This run uses the IHP SG13G2 PDK with a modified .lib file. The gates' delay, capacitance and power values were changed, so the results differ from those of the original IHP SG13G2. The other PDK files (.lef, .gds, wire RC) are unchanged.

`src/rtl/gelato_warp_activate_arbiter.sv`:
```
// rtl/gelato_warp_activate_arbiter.sv - per-producer FIFOs merged round-robin into one warp activation channel
// Optional GELATO_ACT_DEDUP_EN discards requests for warps that are already queued.

module gelato_act_fifo #(
   parameter int DEPTH  = 4,
   parameter int DATA_W = 5
) (
   input  logic              clk,
   input  logic              rst,
   input  logic              push,
   input  logic [DATA_W-1:0] push_data,
   input  logic              pop,
   output logic [DATA_W-1:0] head,
   output logic              full,
   output logic              empty
);
   localparam int PTR_W = $clog2(DEPTH);
   localparam logic [PTR_W:0] FULL_CNT = (PTR_W+1)'(DEPTH);

   logic [DATA_W-1:0] mem [DEPTH];
   logic [PTR_W-1:0]  rd_ptr;
   logic [PTR_W-1:0]  wr_ptr;
   logic [PTR_W:0]    count;

   always_ff @(posedge clk) begin
      if (push) begin
         mem[wr_ptr] <= push_data;
      end
   end

   // Pointers wrap naturally because DEPTH is a power of two.
   always_ff @(posedge clk) begin
      if (rst) begin
         rd_ptr <= '0;
         wr_ptr <= '0;
         count  <= '0;
      end else begin
         if (push) begin
            wr_ptr <= wr_ptr + 1'b1;
         end
         if (pop) begin
            rd_ptr <= rd_ptr + 1'b1;
         end
         case ({push, pop})
            2'b10:   count <= count + 1'b1;
            2'b01:   count <= count - 1'b1;
            default: count <= count;
         endcase
      end
   end

   assign head  = mem[rd_ptr];
   assign full  = (count == FULL_CNT);
   assign empty = (count == '0);
endmodule

module gelato_warp_activate_arbiter #(
   parameter int NUM_SRC    = 3,
   parameter int FIFO_DEPTH = 4,
   parameter int WARP_NUM_W = 5
) (
   input  logic                          clk,
   input  logic                          rst,
   input  logic                          rdy,
   input  logic [NUM_SRC-1:0]            src_valid,
   input  logic [NUM_SRC*WARP_NUM_W-1:0] src_warp_num,
   output logic [NUM_SRC-1:0]            src_ready,
   output logic                          activate_valid,
   output logic [WARP_NUM_W-1:0]         activate_warp_num,
   output logic                          idle
);
   localparam int LG_W = $clog2(NUM_SRC);

   logic [NUM_SRC-1:0]    fifo_full;
   logic [NUM_SRC-1:0]    fifo_empty;
   logic [NUM_SRC-1:0]    accept;
   logic [NUM_SRC-1:0]    store;
   logic [NUM_SRC-1:0]    pop;
   logic [WARP_NUM_W-1:0] head [NUM_SRC];

   logic [LG_W-1:0]       last_grant;
   logic [LG_W-1:0]       win_idx;
   logic [LG_W-1:0]       cand_idx;
   logic                  win_found;
   logic [WARP_NUM_W-1:0] win_warp;
   int                    cand;

   for (genvar gi = 0; gi < NUM_SRC; gi++) begin : g_fifo
      gelato_act_fifo #(
         .DEPTH  (FIFO_DEPTH),
         .DATA_W (WARP_NUM_W)
      ) u_fifo (
         .clk       (clk),
         .rst       (rst),
         .push      (store[gi]),
         .push_data (src_warp_num[gi*WARP_NUM_W +: WARP_NUM_W]),
         .pop       (pop[gi]),
         .head      (head[gi]),
         .full      (fifo_full[gi]),
         .empty     (fifo_empty[gi])
      );
   end

   // No pop-through: a full FIFO stays not-ready even in the cycle it is popped.
   assign src_ready = {NUM_SRC{rdy}} & ~fifo_full;
   assign accept    = src_valid & src_ready;

   // Round-robin search starting just after the previous winner.
   always_comb begin
      win_found = 1'b0;
      win_idx   = '0;
      win_warp  = '0;
      cand      = 0;
      cand_idx  = '0;
      for (int k = 1; k <= NUM_SRC; k++) begin
         cand     = (int'(last_grant) + k) % NUM_SRC;
         cand_idx = LG_W'(cand);
         if (!win_found && !fifo_empty[cand_idx]) begin
            win_found = 1'b1;
            win_idx   = cand_idx;
            win_warp  = head[cand_idx];
         end
      end
   end

   always_comb begin
      pop = '0;
      if (rdy && win_found) begin
         pop[win_idx] = 1'b1;
      end
   end

   always_ff @(posedge clk) begin
      if (rst) begin
         last_grant        <= LG_W'(NUM_SRC - 1);
         activate_valid    <= 1'b0;
         activate_warp_num <= '0;
      end else if (rdy) begin
         if (win_found) begin
            activate_valid    <= 1'b1;
            activate_warp_num <= win_warp;
            last_grant        <= win_idx;
         end else begin
            activate_valid    <= 1'b0;
         end
      end
   end

   assign idle = (&fifo_empty) & ~activate_valid;

`ifdef GELATO_ACT_DEDUP_EN
   localparam int NUM_WARPS = 2**WARP_NUM_W;

   logic [NUM_WARPS-1:0] pending;
   logic [NUM_WARPS-1:0] pending_live;
   logic [NUM_WARPS-1:0] pending_next;
   logic [NUM_SRC-1:0]   dup;

   // A warp popped this edge is no longer pending, so a same-edge push of it is kept.
   always_comb begin
      pending_live = pending;
      if (rdy && win_found) begin
         pending_live[win_warp] = 1'b0;
      end
      dup = '0;
      for (int i = 0; i < NUM_SRC; i++) begin
         if (pending_live[src_warp_num[i*WARP_NUM_W +: WARP_NUM_W]]) begin
            dup[i] = 1'b1;
         end
         for (int j = 0; j < i; j++) begin
            if (accept[j] &&
                src_warp_num[j*WARP_NUM_W +: WARP_NUM_W] == src_warp_num[i*WARP_NUM_W +: WARP_NUM_W]) begin
               dup[i] = 1'b1;
            end
         end
      end
      pending_next = pending_live;
      for (int i = 0; i < NUM_SRC; i++) begin
         if (store[i]) begin
            pending_next[src_warp_num[i*WARP_NUM_W +: WARP_NUM_W]] = 1'b1;
         end
      end
   end

   assign store = accept & ~dup;

   always_ff @(posedge clk) begin
      if (rst) begin
         pending <= '0;
      end else begin
         pending <= pending_next;
      end
   end
`else
   assign store = accept;
`endif
endmodule
```
`config.mk`:
```
export PLATFORM = ihp-sg13g2
export DESIGN_NAME = gelato_warp_activate_arbiter
export DESIGN_NICKNAME = d
export VERILOG_FILES = /design/src/rtl/gelato_warp_activate_arbiter.sv
export SDC_FILE = /design/constraint.sdc
export NUM_CORES = 1
export LEC_CHECK = 0
export ABC_AREA = 0
export BUFFER_PORTS_ARGS = -buffer_cell sg13g2_buf_2
export CORE_MARGIN = 24
export CORE_UTILIZATION = 40
export CTS_CLUSTER_SIZE = 6
export DETAILED_ROUTE_END_ITERATION = 16
export HOLD_SLACK_MARGIN = 0.15
export LIB_FILES = /design/modified/sg13g2_stdcell_typ_1p20V_25C.lib
export PLACE_DENSITY = 0.58
export SKIP_CTS_REPAIR_TIMING = 1
export SKIP_LAST_GASP = 1
export SYNTH_ARGS = -nofsm -noshare
export SYNTH_HDL_FRONTEND = slang
export SYNTH_HIERARCHICAL = 1
export SYNTH_SLANG_ARGS = --single-unit
```
`constraint.sdc`:
```
create_clock -name clk -period 2.4 [get_ports clk]
set_input_delay 0.24 -clock clk [delete_from_list [all_inputs] [get_ports clk]]
set_output_delay 0.24 -clock clk [all_outputs]
set_load 0.03 [all_outputs]
```
`ihp-sg13g2_excerpts/config.mk`:
```
# Some lines of ihp-sg13g2/config.mk
# A value set with ?= is a default, which the design's own settings replace.
export DONT_USE_CELLS += \
sg13g2_lgcp_1 \
sg13g2_sighold \
sg13g2_slgcp_1 \
sg13g2_dfrbp_2
export MIN_ROUTING_LAYER    ?= Metal2
export MAX_ROUTING_LAYER    ?= Metal5
```
`ihp-sg13g2_excerpts/tech.lef`:
```
# Some lines of ihp-sg13g2/lef/sg13g2_tech.lef
LAYER Metal1
  TYPE ROUTING ;
  DIRECTION HORIZONTAL ;
  PITCH 0.42 ;
  WIDTH 0.16 ;
END Metal1
LAYER Metal2
  TYPE ROUTING ;
  DIRECTION VERTICAL ;
  PITCH 0.48 ;
  WIDTH 0.20 ;
END Metal2
LAYER Metal3
  TYPE ROUTING ;
  DIRECTION HORIZONTAL ;
  PITCH 0.42 ;
  WIDTH 0.20 ;
END Metal3
LAYER Metal4
  TYPE ROUTING ;
  DIRECTION VERTICAL ;
  PITCH 0.48 ;
  WIDTH 0.20 ;
END Metal4
LAYER Metal5
  TYPE ROUTING ;
  DIRECTION HORIZONTAL ;
  PITCH 0.42 ;
  WIDTH 0.20 ;
END Metal5
# Some lines of ihp-sg13g2/lef/sg13g2_stdcell.lef
SITE CoreSite
  CLASS CORE ;
  SIZE 0.48 BY 3.78 ;
END CoreSite
```
`ihp-sg13g2_excerpts/setRC.tcl`:
```
# Some lines of ihp-sg13g2/setRC.tcl
# kohm/um and pF/um, for estimates until the routed wires are extracted.
set_layer_rc -layer Metal2 -resistance 2.53519E-03 -capacitance 1.69121E-04
set_layer_rc -layer Metal3 -resistance 1.54329E-03 -capacitance 1.82832E-04
set_layer_rc -layer Metal4 -resistance 6.31424E-04 -capacitance 1.66454E-04
set_layer_rc -layer Metal5 -resistance 6.84051E-04 -capacitance 8.57431E-05
set_wire_rc -signal -resistance 2.07259E-03 -capacitance 1.73072E-04
set_wire_rc -clock -resistance 2.48603E-03 -capacitance 1.44812E-04
```
`ihp-sg13g2_excerpts/modified/cells.lib`:
```
/* modified .lib (not the original values) */
/* An excerpt, not the whole library; the values are the modified ones that the flow read. It holds,
   for a selection of cell families, the type with the most instances after synthesis of the first
   run. Some cells of the worst setup path after synthesis of the first run are included. Some of
   that path's arcs have their delay table, with only the index points near the path's slews and
   loads. Of an arc's conditions, only those that set its delay on the path are kept. Further tables
   are examples, with their first few index points only. Everything else is left out. */
/* /design/modified/sg13g2_stdcell_typ_1p20V_25C.lib (modified) */
library (sg13g2_stdcell_typ_1p20V_25C) {
  delay_model : table_lookup;
  capacitive_load_unit (1,pf);
  leakage_power_unit : "1pW";
  time_unit : "1ns";
  voltage_unit : "1V";
  input_threshold_pct_fall : 50;
  input_threshold_pct_rise : 50;
  nom_voltage : 1.2;
  output_threshold_pct_fall : 50;
  output_threshold_pct_rise : 50;
  slew_lower_threshold_pct_fall : 20;
  slew_lower_threshold_pct_rise : 20;
  slew_upper_threshold_pct_fall : 80;
  slew_upper_threshold_pct_rise : 80;
  power_lut_template (POWER_7x7ds1) {
    variable_1 : input_transition_time;
    variable_2 : total_output_net_capacitance;
  }
  lu_table_template (TIMING_DELAY_7x7ds1) {
    variable_1 : input_net_transition;
    variable_2 : total_output_net_capacitance;
  }
  power_lut_template (passive_POWER_7x1ds1) {
    variable_1 : input_transition_time;
  }
  cell (sg13g2_a221oi_1) {
    area : 14.5152;
    cell_leakage_power : 183.113;
    pin (Y) {
      direction : "output";
      function : "!((A1*A2)+(B1*B2)+C1)";
    }
    pin (A1) {
      direction : "input";
      capacitance : 0.00281822;
      rise_capacitance : 0.00279419;
      fall_capacitance : 0.00284226;
    }
    pin (A2) {
      direction : "input";
      capacitance : 0.00285235;
      rise_capacitance : 0.00289822;
      fall_capacitance : 0.00280648;
    }
    pin (B1) {
      direction : "input";
      capacitance : 0.0027783;
      rise_capacitance : 0.0027704;
      fall_capacitance : 0.00278621;
    }
    pin (B2) {
      direction : "input";
      capacitance : 0.00286956;
      rise_capacitance : 0.00293099;
      fall_capacitance : 0.00280814;
    }
    pin (C1) {
      direction : "input";
      capacitance : 0.0027131;
      rise_capacitance : 0.0027867;
      fall_capacitance : 0.00263951;
    }
  }
  cell (sg13g2_a22oi_1) {
    area : 10.8486;
    pin (Y) {
      direction : "output";
      function : "!((A1*A2)+(B1*B2))";
      timing () {
        related_pin : "A2";
        timing_sense : negative_unate;
        timing_type : combinational;
        when : "(A1 * B1)";
        cell_fall (TIMING_DELAY_7x7ds1) {
          index_1 ("0.0186, 0.0966");
          index_2 ("0.001, 0.0234, 0.039");
          values ( \
            "0.0595102, 0.176323, 0.255294", \
            "0.0966425, 0.222241, 0.301707" \
          );
        }
      }
    }
    pin (A1) {
      direction : "input";
      capacitance : 0.00294843;
      rise_capacitance : 0.00292654;
      fall_capacitance : 0.00297032;
    }
    pin (A2) {
      direction : "input";
      capacitance : 0.00294091;
      rise_capacitance : 0.00298971;
      fall_capacitance : 0.00289211;
    }
    pin (B1) {
      direction : "input";
      capacitance : 0.00288598;
      rise_capacitance : 0.0030163;
      fall_capacitance : 0.00275567;
    }
    pin (B2) {
      direction : "input";
      capacitance : 0.00286462;
      rise_capacitance : 0.00292485;
      fall_capacitance : 0.0028044;
    }
  }
  cell (sg13g2_and2_1) {
    area : 9.072;
    cell_leakage_power : 218.8;
    pin (X) {
      direction : "output";
      function : "(A*B)";
      timing () {
        related_pin : "A";
        timing_sense : positive_unate;
        timing_type : combinational;
        cell_rise (TIMING_DELAY_7x7ds1) {
          index_1 ("0.0186, 0.0966");
          index_2 ("0.001, 0.0234, 0.039");
          values ( \
            "0.0503861, 0.102662, 0.135877", \
            "0.0748503, 0.127866, 0.161023" \
          );
        }
      }
    }
    pin (A) {
      direction : "input";
      capacitance : 0.00264426;
      rise_capacitance : 0.00264614;
      fall_capacitance : 0.00264237;
    }
    pin (B) {
      direction : "input";
      capacitance : 0.00263756;
      rise_capacitance : 0.00269308;
      fall_capacitance : 0.00258205;
    }
  }
  cell (sg13g2_buf_1) {
    area : 7.2576;
    cell_leakage_power : 200.777;
    pin (X) {
      direction : "output";
      function : "A";
    }
    pin (A) {
      direction : "input";
      capacitance : 0.00230866;
      rise_capacitance : 0.00233858;
      fall_capacitance : 0.00227873;
    }
  }
  cell (sg13g2_buf_16) {
    area : 45.36;
    pin (X) {
      direction : "output";
      function : "A";
      timing () {
        related_pin : "A";
        timing_sense : positive_unate;
        timing_type : combinational;
        cell_rise (TIMING_DELAY_7x7ds1) {
          index_1 ("0.174, 0.3294");
          index_2 ("0.001, 0.3744");
          values ( \
            "0.0885195, 0.146406", \
            "0.115149, 0.176228" \
          );
        }
      }
    }
    pin (A) {
      direction : "input";
      capacitance : 0.0173909;
      rise_capacitance : 0.0176825;
      fall_capacitance : 0.0170993;
    }
  }
  cell (sg13g2_dfrbpq_1) {
    area : 48.9888;
    cell_leakage_power : 786.195;
    pin (Q) {
      direction : "output";
      function : "IQ";
      timing () {
        related_pin : "CLK";
        timing_sense : non_unate;
        timing_type : rising_edge;
        cell_fall (TIMING_DELAY_7x7ds1) {
          index_1 ("0.0186, 0.0966, 0.174");
          index_2 ("0.001, 0.0234, 0.039");
          values ( \
            "0.191313, 0.259306, 0.302226", \
            "0.237949, 0.306098, 0.349188", \
            "0.269299, 0.337413, 0.380456" \
          );
        }
      }
    }
    pin (CLK) {
      direction : "input";
      capacitance : 0.00315744;
      rise_capacitance : 0.00338506;
      fall_capacitance : 0.00289187;
      internal_power () {
        rise_power (passive_POWER_7x1ds1) {
          index_1 ("0.0186, 0.0966");
          values ( \
            "0.00729089, 0.00703593" \
          );
        }
      }
    }
    pin (D) {
      direction : "input";
      capacitance : 0.00161837;
      rise_capacitance : 0.00160686;
      fall_capacitance : 0.00162988;
    }
    pin (RESET_B) {
      direction : "input";
      capacitance : 0.00579879;
      rise_capacitance : 0.00581011;
      fall_capacitance : 0.00578935;
    }
    ff (IQ,IQN) {
      clear : "RESET_B'";
      clocked_on : "CLK";
      next_state : "D";
    }
  }
  cell (sg13g2_inv_1) {
    area : 5.4432;
    cell_leakage_power : 115.296;
    pin (Y) {
      direction : "output";
      function : "!(A)";
      timing () {
        related_pin : "A";
        timing_sense : negative_unate;
        timing_type : combinational;
        cell_rise (TIMING_DELAY_7x7ds1) {
          index_1 ("0.0186, 0.0966, 0.174");
          index_2 ("0.001, 0.0234, 0.039");
          values ( \
            "0.0170687, 0.0704644, 0.106354", \
            "0.0330617, 0.105725, 0.143044", \
            "0.0410512, 0.133655, 0.175327" \
          );
        }
      }
    }
    pin (A) {
      direction : "input";
      capacitance : 0.00255203;
      rise_capacitance : 0.00259809;
      fall_capacitance : 0.00250598;
    }
  }
  cell (sg13g2_mux2_1) {
    area : 18.144;
    cell_leakage_power : 438.483;
    pin (X) {
      direction : "output";
      function : "(!S*A0)+(S*A1)";
      timing () {
        related_pin : "S";
        timing_sense : negative_unate;
        timing_type : combinational;
        when : "(A0 * !A1)";
        cell_rise (TIMING_DELAY_7x7ds1) {
          index_1 ("0.0186, 0.0966, 0.174");
          index_2 ("0.001, 0.0234");
          values ( \
            "0.0762709, 0.121971", \
            "0.0982496, 0.144018", \
            "0.111918, 0.157669" \
          );
        }
      }
      internal_power () {
        related_pin : "S";
        rise_power (POWER_7x7ds1) {
          index_1 ("0.0186, 0.0966");
          index_2 ("0.001, 0.0234");
          values ( \
            "0.00680758, 0.00709303", \
            "0.00673907, 0.00701005" \
          );
        }
      }
    }
    pin (A0) {
      direction : "input";
      capacitance : 0.00272494;
      rise_capacitance : 0.00276655;
      fall_capacitance : 0.00268332;
    }
    pin (A1) {
      direction : "input";
      capacitance : 0.00282692;
      rise_capacitance : 0.00286836;
      fall_capacitance : 0.00278547;
    }
    pin (S) {
      direction : "input";
      capacitance : 0.0049493;
      rise_capacitance : 0.00499466;
      fall_capacitance : 0.00490395;
    }
  }
  cell (sg13g2_nand2_1) {
    area : 7.2576;
    cell_leakage_power : 98.3072;
    pin (Y) {
      direction : "output";
      function : "!(A*B)";
    }
    pin (A) {
      direction : "input";
      capacitance : 0.00354969;
      rise_capacitance : 0.003601;
      fall_capacitance : 0.00349839;
    }
    pin (B) {
      direction : "input";
      capacitance : 0.00366309;
      rise_capacitance : 0.00380812;
      fall_capacitance : 0.00351805;
    }
  }
  cell (sg13g2_nand2_2) {
    area : 10.8864;
    pin (Y) {
      direction : "output";
      function : "!(A*B)";
      timing () {
        related_pin : "A";
        timing_sense : negative_unate;
        timing_type : combinational;
        cell_fall (TIMING_DELAY_7x7ds1) {
          index_1 ("0.0186, 0.0966");
          index_2 ("0.001, 0.0468, 0.078");
          values ( \
            "0.0255383, 0.118208, 0.179386", \
            "0.0447711, 0.156294, 0.218216" \
          );
        }
      }
    }
    pin (A) {
      direction : "input";
      capacitance : 0.00687769;
      rise_capacitance : 0.00699159;
      fall_capacitance : 0.00676381;
    }
    pin (B) {
      direction : "input";
      capacitance : 0.00702715;
      rise_capacitance : 0.00732134;
      fall_capacitance : 0.00673296;
    }
  }
  cell (sg13g2_nor2_1) {
    area : 7.2576;
    cell_leakage_power : 97.8497;
    pin (Y) {
      direction : "output";
      function : "!(A+B)";
      internal_power () {
        related_pin : "B";
        rise_power (POWER_7x7ds1) {
          index_1 ("0.0186, 0.0966");
          index_2 ("0.001, 0.0234, 0.039");
          values ( \
            "0.00167468, 0.00198792, 0.0019898", \
            "0.00161214, 0.00179802, 0.00182465" \
          );
        }
      }
    }
    pin (A) {
      direction : "input";
      capacitance : 0.00273661;
      rise_capacitance : 0.00271096;
      fall_capacitance : 0.00276226;
    }
    pin (B) {
      direction : "input";
      capacitance : 0.00262715;
      rise_capacitance : 0.00269349;
      fall_capacitance : 0.00256081;
    }
  }
  cell (sg13g2_nor2b_1) {
    area : 9.072;
    pin (Y) {
      direction : "output";
      function : "!(A+!B_N)";
      timing () {
        related_pin : "B_N";
        timing_sense : positive_unate;
        timing_type : combinational;
        cell_rise (TIMING_DELAY_7x7ds1) {
          index_1 ("0.3294, 0.6408, 1.263");
          index_2 ("0.001, 0.0234");
          values ( \
            "0.124551, 0.229252", \
            "0.157746, 0.264911", \
            "0.20353, 0.315539" \
          );
        }
      }
    }
    pin (A) {
      direction : "input";
      capacitance : 0.00263113;
      rise_capacitance : 0.00269764;
      fall_capacitance : 0.00256462;
    }
    pin (B_N) {
      direction : "input";
      capacitance : 0.00203934;
      rise_capacitance : 0.00206652;
      fall_capacitance : 0.00201217;
    }
  }
  cell (sg13g2_o21ai_1) {
    area : 9.072;
    cell_leakage_power : 246.948;
    pin (Y) {
      direction : "output";
      function : "!((A1+A2)*B1)";
      timing () {
        related_pin : "A1";
        timing_sense : negative_unate;
        timing_type : combinational;
        cell_rise (TIMING_DELAY_7x7ds1) {
          index_1 ("0.0186, 0.0966");
          index_2 ("0.001, 0.0234");
          values ( \
            "0.0641678, 0.214682", \
            "0.0915344, 0.245791" \
          );
        }
      }
    }
    pin (A1) {
      direction : "input";
      capacitance : 0.00374242;
      rise_capacitance : 0.00384524;
      fall_capacitance : 0.0036396;
    }
    pin (A2) {
      direction : "input";
      capacitance : 0.00370807;
      rise_capacitance : 0.00391557;
      fall_capacitance : 0.00350056;
    }
    pin (B1) {
      direction : "input";
      capacitance : 0.00356269;
      rise_capacitance : 0.00366258;
      fall_capacitance : 0.0034628;
    }
  }
  cell (sg13g2_or2_1) {
    area : 9.072;
    cell_leakage_power : 109.15;
    pin (X) {
      direction : "output";
      function : "(A+B)";
      timing () {
        related_pin : "A";
        timing_sense : positive_unate;
        timing_type : combinational;
        cell_rise (TIMING_DELAY_7x7ds1) {
          index_1 ("0.0186, 0.0966, 0.174");
          index_2 ("0.001, 0.0234, 0.039");
          values ( \
            "0.0501664, 0.108883, 0.147539", \
            "0.0832421, 0.142425, 0.181127", \
            "0.104572, 0.164529, 0.203195" \
          );
        }
      }
    }
    pin (A) {
      direction : "input";
      capacitance : 0.00244406;
      rise_capacitance : 0.00243471;
      fall_capacitance : 0.00245341;
    }
    pin (B) {
      direction : "input";
      capacitance : 0.00227415;
      rise_capacitance : 0.00232547;
      fall_capacitance : 0.00222282;
    }
  }
  cell (sg13g2_tiehi) {
    area : 7.2576;
    cell_leakage_power : 65.6147;
    pin (L_HI) {
      direction : "output";
      function : "1";
    }
  }
  cell (sg13g2_xnor2_1) {
    area : 14.5152;
    cell_leakage_power : 177.238;
    pin (Y) {
      direction : "output";
      function : "!(A^B)";
      timing () {
        related_pin : "A";
        timing_sense : non_unate;
        timing_type : combinational;
        cell_rise (TIMING_DELAY_7x7ds1) {
          index_1 ("0.0186, 0.0966");
          index_2 ("0.001, 0.0234");
          values ( \
            "0.0364454, 0.124898", \
            "0.0548983, 0.146451" \
          );
        }
      }
    }
    pin (A) {
      direction : "input";
      capacitance : 0.00736454;
      rise_capacitance : 0.00740802;
      fall_capacitance : 0.00732107;
    }
    pin (B) {
      direction : "input";
      capacitance : 0.00666569;
      rise_capacitance : 0.00669359;
      fall_capacitance : 0.00663778;
    }
  }
}
```
# results with the modified .lib
Cells and area after synthesis of the first run, for the excerpt's cell types
Instances and area
  dfrbpq_1: count 95, total area 4653.9 um2
  mux2_1: count 69, total area 1251.9 um2
  nor2_1: count 29, total area 210.5 um2
  nor2b_1: count 25, total area 226.8 um2
  nand2_1: count 13, total area 94.3 um2
  a221oi_1: count 11, total area 159.7 um2
  inv_1: count 10, total area 54.4 um2
  xnor2_1: count 9, total area 130.6 um2
  and2_1: count 9, total area 81.6 um2
  buf_1: count 8, total area 58.1 um2
  o21ai_1: count 6, total area 54.4 um2
  buf_16: count 4, total area 181.4 um2
  a22oi_1: count 4, total area 43.4 um2
  tiehi: count 4, total area 29.0 um2
  nand2_2: count 1, total area 10.9 um2
  or2_1: count 1, total area 9.1 um2
  other types (16): count 66, total area 1157.6 um2
  all cells: count 364, total area 8407.8 um2

Cell delays on the worst setup path before layout of the first run
OpenSTA, ideal clock, no wires.
Start of the path
  path kind: flip-flop to flip-flop
  launch clock arrival: 0.0000 ns
Arcs
  dfrbpq_1: timing arc CLK -> Q, transitions rise -> fall, input slew 0.0000 ns, fanout 5, output load 0.0204 pF, cell delay 0.2390 ns, output arrival 0.2390 ns
  nor3_1: timing arc A -> Y, transitions fall -> rise, input slew 0.0868 ns, fanout 1, output load 0.0177 pF, cell delay 0.1962 ns, output arrival 0.4352 ns
  buf_16: timing arc A -> X, transitions rise -> rise, input slew 0.2025 ns, fanout 10, output load 0.0324 pF, cell delay 0.0983 ns, output arrival 0.5335 ns
  nand2_2: timing arc A -> Y, transitions rise -> fall, input slew 0.0231 ns, fanout 7, output load 0.0197 pF, cell delay 0.0649 ns, output arrival 0.5984 ns
  a221oi_1: timing arc A1 -> Y, transitions fall -> rise, input slew 0.0648 ns, fanout 5, output load 0.0226 pF, cell delay 0.3914 ns, output arrival 0.9899 ns
  nor2b_1: timing arc B_N -> Y, transitions rise -> rise, input slew 0.4262 ns, fanout 2, output load 0.0058 pF, cell delay 0.1573 ns, output arrival 1.1471 ns
  a22oi_1: timing arc A2 -> Y, transitions rise -> fall, input slew 0.0566 ns, fanout 1, output load 0.0049 pF, cell delay 0.0987 ns, output arrival 1.2458 ns
  mux2_1: timing arc S -> X, transitions fall -> rise, input slew 0.0792 ns, fanout 1, output load 0.0016 pF, cell delay 0.0946 ns, output arrival 1.3404 ns
End of the path
  arrival: 1.3404 ns
  required time: 2.2573 ns
  slack: 0.9169 ns

# results with the modified .lib
==> results.py, run 1 <==
metrics = {
    "drt": {
        "drt_iter0_drc": 99,
        "wl_metal4_um": 102,
        "ant_nets": 0,
        "vias": 2845,
        "first_pass_iters": 4,
        "via_per_inst": 5.61,
        "drt-total-wl_mm": 12.5,
        "wire_per_inst_um": 24.6,
        "wl_metal2_mm": 6.80,
        "drc": 0,
        "route.metal3.wl_mm": 5.59,
    },
    "die": {
        "start_util_pct": 41.5,
        "row_count": 37,
        "ioPinCount": 31,
        "dieHeight_um": 193,
        "die_x_um": 193,
        "dieArea_um2": 37200,
        "coreArea_um2": 20300,
        "tap_cells": 0,
    },
    "finish": {
        "drive_above_1_share_pct": 11.4,
        "syn2layout_area_growth_pct": 19.7,
        "final_util_pct": 49.6,
        "fill_cells": 1121,
        "multiInputGateArea_um2": 3410,
        "diodes": 0,
        "seq_area_um2": 4650,
        "instances_no_fill": 507,
        "final_nets": 529,
    },
    "synth": {
        "yosys.cell_types.count": 32,
        "synth_top_area_share_pct": 55.4,
        "synth_ff_type": "dfrbpq_1",
        "ys_seq_area_share_pct": 55.4,
        "postSynthAreaPerCell_um2": 23.1,
        "synthTopCellsByArea": "dfrbpq_1, mux2_1, mux4_1",
        "synth_cells": 364,
        "syn-cell-area_um2": 8410,
        "ys_ff_latch": 95,
        "yosys_warnings": 6,
        "synth_area_leader_cell": "dfrbpq_1",
    },
    "timing": {
        "grt_setup_unrepaired": "no",
        "tightest_slew_ns": 0.528,
        "slew-limit-headroom_pct": 78.9,
        "min_period_over_period_pct": 69.4,
        "final_hold_viol_count": 0,
        "drv_fanout": 1,
        "drv_slew": 0,
        "setup_ws_ns": 0.734,
        "fin_tns_setup_ns": 0,
        "period_minus_slack_ns": 1.67,
        "max_freq_mhz": 600,
        "clock_skew_ns": 0.0198,
        "setup_viol": 0,
    },
    "critical_path": {
        "cp.required_ns": 2.46,
        "r2r-end": "g_fifo[1].u_fifo/count[2]",
        "r2r_start": "g_fifo[2].u_fifo/count[0]",
        "crit_type": "reg2reg",
        "crit_end": "g_fifo[1].u_fifo/count[2]",
        "crit_path_start": "g_fifo[2].u_fifo/count[0]",
        "cp.arrival_ns": 1.73,
        "start_kind": "register",
        "worst_r2r_path_depth": 6,
        "crit_fanout": 7,
        "end_kind": "register",
        "rrSetupSlack_ns": 0.73,
    },
    "place": {
        "gp_congestion": 0.462,
        "placedCellCount": 479,
        "place_ws_ns": 0.733,
        "io_buffers": 30,
        "dp_hpwl_mm": 9.38,
    },
    "global_route": {
        "grt_pass1_wl_mm": 19.9,
        "grt_usage_pct": 4.81,
        "antenna_found_initial": 0,
        "first_global_vias": 3118,
        "gr-total-overflow": 0,
        "grt_max_degree": 17,
    },
    "power": {
        "pwr-share-seq_pct": 44.8,
        "clockPowerShare_pct": 29.2,
        "internal_power_mw": 3.32,
        "switching_share_pct": 29.4,
        "comb_power_share_pct": 26.0,
        "leakagePower_nw": 851,
        "vdd_drop_max_uv": 4870,
        "switchingPower_mw": 1.38,
        "power.density_nw_per_um2": 467,
    },
    "clock_network": {
        "clk_pin_slew_ns": 0.02,
        "clk_latency_ns": 0.22,
        "clock_sinks": 95,
        "cts_buffers": 17,
        "htreeDepth": 4,
        "clock_path_buffers": 2,
        "cts_tree": "built",
        "cts_root_buf": "buf_8",
    },
    "run": {
        "cap_violations": 0,
    },
    "hold_path": {
        "min_path_type": "in2reg",
    },
    "run_status": {
        "violations": "fanout limit",
        "status": "finished with violations",
    },
}
==> synth_stat cells, drive strengths merged, types with 9 or more instances <==
cell type,n
a221oi,11
xor2,9
dfrbpq,95
buf,14
nor2b,25
and2,9
nand2b,10
nand2,14
inv,10
mux2,69
xnor2,9
nor3,11
nor2,32
mux4,15
==> cell families (layout without fill, tap and decap cells) <==
| family | count (synthesis) | in the layout | synth area share [%] |
|---|---|---|---|
| muxes | 84 | 84 | 21.7 |
| xor gates and xnor gates | 18 | 18 | 3.11 |
| DFF | 95 | 95 | 55.4 |
| buffers and inverters | 24 | 76 | 3.78 |
| AOI/OAI and AO/OA | 26 | 26 | 3.77 |
| and+or+nand+nor | 113 | 113 | 12.0 |
| other | 4 | 95 | 0.345 |
==> sequential cells by signal, indices dropped and copies added (netlist names), named ones only <==
name	flops
activate_valid	1
activate_warp_num	5
g_fifo.u_fifo/count	9
g_fifo.u_fifo/mem	60
g_fifo.u_fifo/rd_ptr	6
g_fifo.u_fifo/wr_ptr	6
last_grant	2
==> power by group through the flow <==
stage	combinational [mW]	sequential (mW)	clock, mW
finish	1.22	2.10	1.37
global route	1.38	2.16	1.47
CTS	1.23	2.11	1.41
detailed placement	1.22	2.12	0
global placement	1.19	2.11	0
floorplan	1.04	2.09	0
==> layer usage <==
layer,vias up,global-route usage (%),share of wire (%)
Metal1,1567,-,-
Metal2,1264,11.6,54
Metal3,14,8.02,45
Metal4,0,0,0.82
Metal5,-,0,0
==> how the worst min path moves through the flow <==
stage | start | to | slack [ns] | cells past startpoint
detailed placement | g_fifo[2].u_fifo/mem[0][2] | g_fifo[2].u_fifo/mem[0][2] | 0.32 | 1
global placement | g_fifo[0].u_fifo/mem[0][2] | g_fifo[0].u_fifo/mem[0][2] | 0.32 | 1
floorplan | rst | last_grant[0] | 0.30 | 1
finish | rst | last_grant[0] | 0.19 | 2
global route | src_warp_num[14] | g_fifo[2].u_fifo/mem[1][4] | 0.16 | 2
CTS | src_warp_num[13] | g_fifo[2].u_fifo/mem[2][3] | 0.17 | 2
==> critical path: stages, from the launching register on <==
cell	delay, ns
dfrbpq_1	0.26
nor3_1	0.22
nand2_2	0.14
a221oi_1	0.49
nor2b_1	0.19
a22oi_1	0.12
mux2_1	0.10
==> layout by cell type, fill, tap and decap left out, types with 2 or more instances in the layout <==
master and count:
tiehi 95, a22oi_1 4, mux2_1 69, mux4_1 15
nand3b_1 4, and3_1 2, nand2_1 13, nor2b_1 25
o21ai_1 6, nor2_1 29, buf_16 16, nand2b_1 9
nand3_1 5, and2_1 9, nor3_1 8, inv_1 10
dfrbpq_1 95, nor2_2 3, xnor2_1 9, a221oi_1 11
a21oi_1 2, xor2_1 9, nor3_2 3, dlygate4sd3_1 10
buf_2 30, buf_1 8
==> stage by stage <==
stage	power, mW	hold WS (ns)	area (µm²)
floorplan	3.13	0.297	9070
global placement	3.30	0.319	9140
detailed placement	3.33	0.321	9140
CTS	4.75	0.169	9900
global route	5.01	0.160	10100
finish	4.70	0.190	10100
==> area by class of cell <==
cell class	instances	share of cell area [%]
flip-flops and latches	95	46.2
multi-input cells	241	33.9
tie cells	95	6.85
inverters	10	0.541
repair buffers	48	4.90
clock buffers	18	7.59
Note: power is estimated with default switching activity, not from simulation.
==> inputs of run 2 (changes only) <==
clock period = 1.6 ns   (was 2.4 ns; I/O delays follow)
# results with the modified .lib
==> results.py, run 2 (synthesized netlist as in run 1, its figures left out) <==
metrics = {
    "critical_path": {
        "worst_r2r_path_depth": 7,
        "start_kind": "register",
        "rrSetupSlack_ns": 0.11,
        "path_buf_inv": 0,
        "crit_family": "simple AND/OR/NAND/NOR gates",
        "path_cells": "nor3_1 > nand2b_2 > a21o_2 > and3_1 > nor2b_1 > a22oi_1 > mux2_1",
        "crit_fanout": 6,
        "r2r_start": "g_fifo[0].u_fifo/count[0]",
        "cpMaxStageDelayCell": "dfrbpq_1",
        "cpPeakStageDelay_ns": 0.26,
        "end_kind": "register",
        "cp.required_ns": 1.67,
        "cp.arrival_ns": 1.56,
        "r2r-end": "g_fifo[2].u_fifo/count[2]",
        "crit_type": "reg2reg",
    },
    "run": {
        "cap_violations": 0,
    },
    "power": {
        "switching_share_pct": 29.7,
        "clockPowerShare_pct": 29.1,
        "comb_power_share_pct": 26.6,
        "pwr-share-seq_pct": 44.3,
        "leakagePower_nw": 845,
        "power.density_nw_per_um2": 695,
        "internal_power_mw": 5.01,
        "switchingPower_mw": 2.11,
        "vdd_drop_max_uv": 22000,
    },
    "die": {
        "tap_cells": 0,
        "row_count": 37,
        "dieArea_um2": 37200,
        "start_util_pct": 41.5,
        "coreArea_um2": 20300,
        "die_x_um": 193,
        "dieHeight_um": 193,
        "ioPinCount": 31,
    },
    "finish": {
        "instances_no_fill": 526,
        "largest_reg_flops": 60,
        "top_register": "g_fifo.u_fifo/mem",
        "final_nets": 548,
        "diodes": 0,
        "final_cell_mix": "dfrbpq_1, tiehi, mux2_1, buf_2, nor2_1",
        "drive_above_1_share_pct": 11.2,
        "syn2layout_area_growth_pct": 22.0,
        "reg_top3": "g_fifo.u_fifo/mem: 60 flops, g_fifo.u_fifo/count: 9 flops",
    },
    "clock_network": {
        "clock_path_buffers": 2,
        "cts_tree": "built",
        "clk_pin_slew_ns": 0.02,
        "htreeDepth": 4,
        "cts_buffers": 17,
        "clock_sinks": 95,
        "clk_latency_ns": 0.22,
        "cts_root_buf": "buf_8",
    },
    "global_route": {
        "use_metal3_pct": 7.93,
        "grt_use_metal4_pct": 0,
        "grt_use_metal2_pct": 11.7,
        "gr-total-overflow": 0,
        "grt_max_degree": 17,
        "grt_usage_pct": 4.80,
        "grt_pass1_wl_mm": 20.0,
        "busiest_layer": "Metal2",
        "first_global_vias": 3103,
        "antenna_found_initial": 0,
    },
    "timing": {
        "period_minus_slack_ns": 1.49,
        "grt_setup_unrepaired": "no",
        "drv_slew": 0,
        "slew-limit-headroom_pct": 87.2,
        "clock_skew_ns": 0.0132,
        "fin_tns_setup_ns": 0,
        "setup_viol": 0,
        "drv_fanout": 1,
        "tightest_slew_ns": 0.321,
        "min_period_over_period_pct": 93.1,
        "final_hold_viol_count": 0,
        "max_freq_mhz": 672,
    },
    "place": {
        "placedCellCount": 491,
        "dp_hpwl_mm": 9.61,
        "gp_congestion": 0.462,
        "io_buffers": 30,
    },
    "drt": {
        "drt_iter0_drc": 164,
        "drc": 0,
        "ant_nets": 0,
        "wl_metal2_mm": 6.75,
        "wire_per_inst_um": 23.9,
        "wl_metal4_um": 72,
        "vias": 2909,
        "via_per_inst": 5.53,
        "first_pass_iters": 4,
        "drt-total-wl_mm": 12.6,
        "route.metal3.wl_mm": 5.74,
    },
    "hold_path": {
        "min_to": "activate_valid",
        "hold_path_depth": 3,
        "hold_start": "rdy",
        "min_path_type": "in2reg",
    },
    "run_status": {
        "status": "finished with violations",
        "violations": "fanout limit",
    },
}
==> run 2: changes by cell type in the layout (fill, tap and decap cells not counted) <==
cell           delta
dlygate4sd3_1     +6
buf_1            +12
buf_2             +1
==> run 2: metal layers <==
layer,share of wire (%),vias to the layer above
Metal5,0,-
Metal4,0.57,0
Metal3,46,22
Metal2,54,1284
Metal1,-,1603
==> run 2: through the flow <==
| step | total power, mW | worst slack, ns | hold slack [ns] | area, µm² | utilization (%) |
|---|---|---|---|---|---|
| floorplan | 4.69 | 0.117 | 0.217 | 9070 | - |
| global placement | 4.99 | 0.188 | 0.318 | 9220 | 45.5 |
| detailed placement | 5.05 | 0.134 | 0.321 | 9220 | 45.5 |
| CTS | 7.18 | 0.119 | 0.0917 | 9990 | 49.3 |
| global route | 7.56 | 0.0142 | 0.215 | 10300 | 50.6 |
| finish | 7.13 | 0.111 | 0.203 | 10300 | 50.6 |
==> run 2: area by class of cell <==
| cell class | count | area, µm² |
|---|---|---|
| clock buffer | 18 | 764 |
| timing repair buffer | 67 | 688 |
| sequential | 95 | 4650 |
| fill | 1109 | 10000 |
| tie | 95 | 689 |
| multi-input combinational | 241 | 3410 |
| inverter | 10 | 54.4 |
==> run 2: power groups by stage <==
stage,Sequential (mW),Combinational (mW),Clock (mW)
after floorplan,3.14,1.56,0
after global placement,3.16,1.83,0
after detailed placement,3.18,1.86,0
after CTS,3.17,1.88,2.12
after global routing,3.23,2.12,2.21
final,3.16,1.90,2.07
==> run 2: tightest hold or removal path, stage by stage <==
cell and delay (ns):
buf_2 0.07, nand2b_1 0.07, a21oi_1 0.07
==> run 2: worst max-delay path by stage <==
| stage | end | startpoint | slack, ns | cells after the start |
|---|---|---|---|---|
| floorplan | g_fifo[1].u_fifo/count[2] | g_fifo[0].u_fifo/count[0] | 0.12 | 7 |
| global placement | g_fifo[2].u_fifo/count[2] | g_fifo[0].u_fifo/count[0] | 0.19 | 7 |
| detailed placement | g_fifo[2].u_fifo/count[2] | g_fifo[0].u_fifo/count[0] | 0.13 | 7 |
| CTS | g_fifo[2].u_fifo/count[2] | g_fifo[0].u_fifo/count[0] | 0.12 | 7 |
| global route | g_fifo[2].u_fifo/count[2] | g_fifo[0].u_fifo/count[0] | 0.01 | 7 |
| finish | g_fifo[2].u_fifo/count[2] | g_fifo[0].u_fifo/count[0] | 0.11 | 7 |
==> inputs of run 3 (changes only) <==
ABC_CLOCK_PERIOD_IN_PS = 1400   (was not set)
clock period = 1.4 ns   (was 1.6 ns; I/O delays follow)
# results with the modified .lib
==> results.py, run 3 (synthesized netlist as in run 1, its figures left out) <==
metrics = {
    "timing": {
        "final_hold_viol_count": 0,
        "holdWs_ns": 0.177,
        "slew-limit-headroom_pct": 89.4,
        "fin_tns_setup_ns": 0,
        "setup_viol": 0,
        "clock_skew_ns": 0.0124,
        "max_freq_mhz": 760,
        "period_minus_slack_ns": 1.32,
        "drv_fanout": 1,
        "grt_setup_unrepaired": "no",
        "drv_slew": 0,
        "min_period_over_period_pct": 94.0,
        "tightest_slew_ns": 0.266,
    },
    "power": {
        "power_mw": 8.38,
        "leakagePower_nw": 833,
        "power.density_nw_per_um2": 802,
        "vdd_drop_max_uv": 7230,
    },
    "drt": {
        "ant_nets": 0,
        "vias": 2910,
        "wire_per_inst_um": 23.1,
        "via_per_inst": 5.27,
        "first_pass_iters": 4,
        "drt_iter0_drc": 128,
        "drt-total-wl_mm": 12.7,
        "drc": 0,
    },
    "die": {
        "dieArea_um2": 37200,
        "coreArea_um2": 20300,
        "die_x_um": 193,
        "start_util_pct": 41.5,
        "row_count": 37,
        "tap_cells": 0,
        "ioPinCount": 31,
        "dieHeight_um": 193,
    },
    "critical_path": {
        "end_kind": "output pin",
        "cp.required_ns": 1.26,
        "start_kind": "register",
        "crit_type": "reg2out",
        "crit_fanout": 7,
        "rrSetupSlack_ns": 0.11,
        "cp.arrival_ns": 1.18,
    },
    "run_status": {
        "violations": "fanout limit",
        "status": "finished with violations",
    },
    "place": {
        "placed_area_um2": 9320,
        "dp_hpwl_mm": 9.67,
        "io_buffers": 30,
        "gp_congestion": 0.462,
    },
    "finish": {
        "largest_reg_flops": 60,
        "final_cell_mix": "tiehi, dfrbpq_1, mux2_1, buf_1, buf_2",
        "reg_top3": "g_fifo.u_fifo/mem: 60 flops, g_fifo.u_fifo/count: 9 flops",
        "diodes": 0,
        "syn2layout_area_growth_pct": 24.4,
        "drive_above_1_share_pct": 11.6,
        "final_nets": 561,
        "final_util_pct": 51.6,
        "top_register": "g_fifo.u_fifo/mem",
        "layout.cells.most_common": "tiehi",
        "final_area_um2": 10500,
    },
    "clock_network": {
        "clock_sinks": 95,
        "clock_path_buffers": 2,
        "cts_root_buf": "buf_8",
        "htreeDepth": 4,
        "cts_buffers": 17,
        "clk_pin_slew_ns": 0.02,
        "clk_latency_ns": 0.22,
        "cts_tree": "built",
    },
    "run": {
        "cap_violations": 0,
    },
    "global_route": {
        "grt_max_degree": 17,
        "first_global_vias": 3172,
        "gr-total-overflow": 0,
        "antenna_found_initial": 0,
        "grt_pass1_wl_mm": 20.2,
        "grt_usage_pct": 4.87,
    },
    "hold_path": {
        "min_path_type": "in2reg",
    },
}
## run 3: final timing paths
check / startpoint / end / depth (start not counted)
worst max-delay path: g_fifo[2].u_fifo/count[0] / idle / 8
worst min-delay path: rst / g_fifo[2].u_fifo/count[0] / 3
worst max register to register: g_fifo[0].u_fifo/count[0] / g_fifo[2].u_fifo/count[2] / 8
worst min register to register: g_fifo[0].u_fifo/mem[2][4] / g_fifo[0].u_fifo/mem[2][4] / 1
## run 3: worst max-delay path, stage by stage (launching register included)
cell and delay (ns):
dfrbpq_2 0.25, nor3_1 0.16, buf_1 0.10, buf_1 0.11, nand3_1 0.08, buf_4 0.08, buf_1 0.05, nor2_1 0.04
buf_2 0.09
## run 3: layout make-up
type / count / area [µm²]
Inverter: 10 / 54.4
Timing Repair Buffer: 80 / 782
Multi-Input combinational cell: 241 / 3410
Tie cell: 95 / 689
Clock buffer: 31 / 858
Fill cell: 1099 / 9820
Sequential cell: 95 / 4660
## run 3: layer usage
layer   up-vias  GRT usage (%)  wire (µm)
Metal5        -              0          0
Metal4        0              0         44
Metal3       12           8.21       5760
Metal2     1260           11.6       6930
Metal1     1638              -          -
## run 3: power by group
part | switching (mW) | internal (mW)
combinational | 1.24 | 1.10
sequential | 0.353 | 3.20
clock | 0.878 | 1.61
## run 3: per-stage QoR
stage / setup slack (ns) / instances
after CTS: 0.0114 / 533
after global placement: 0.0747 / 502
final: 0.0837 / 552
after floorplan: 0.00707 / 455
after global routing: 0.00658 / 552
after detailed placement: 0.0596 / 502
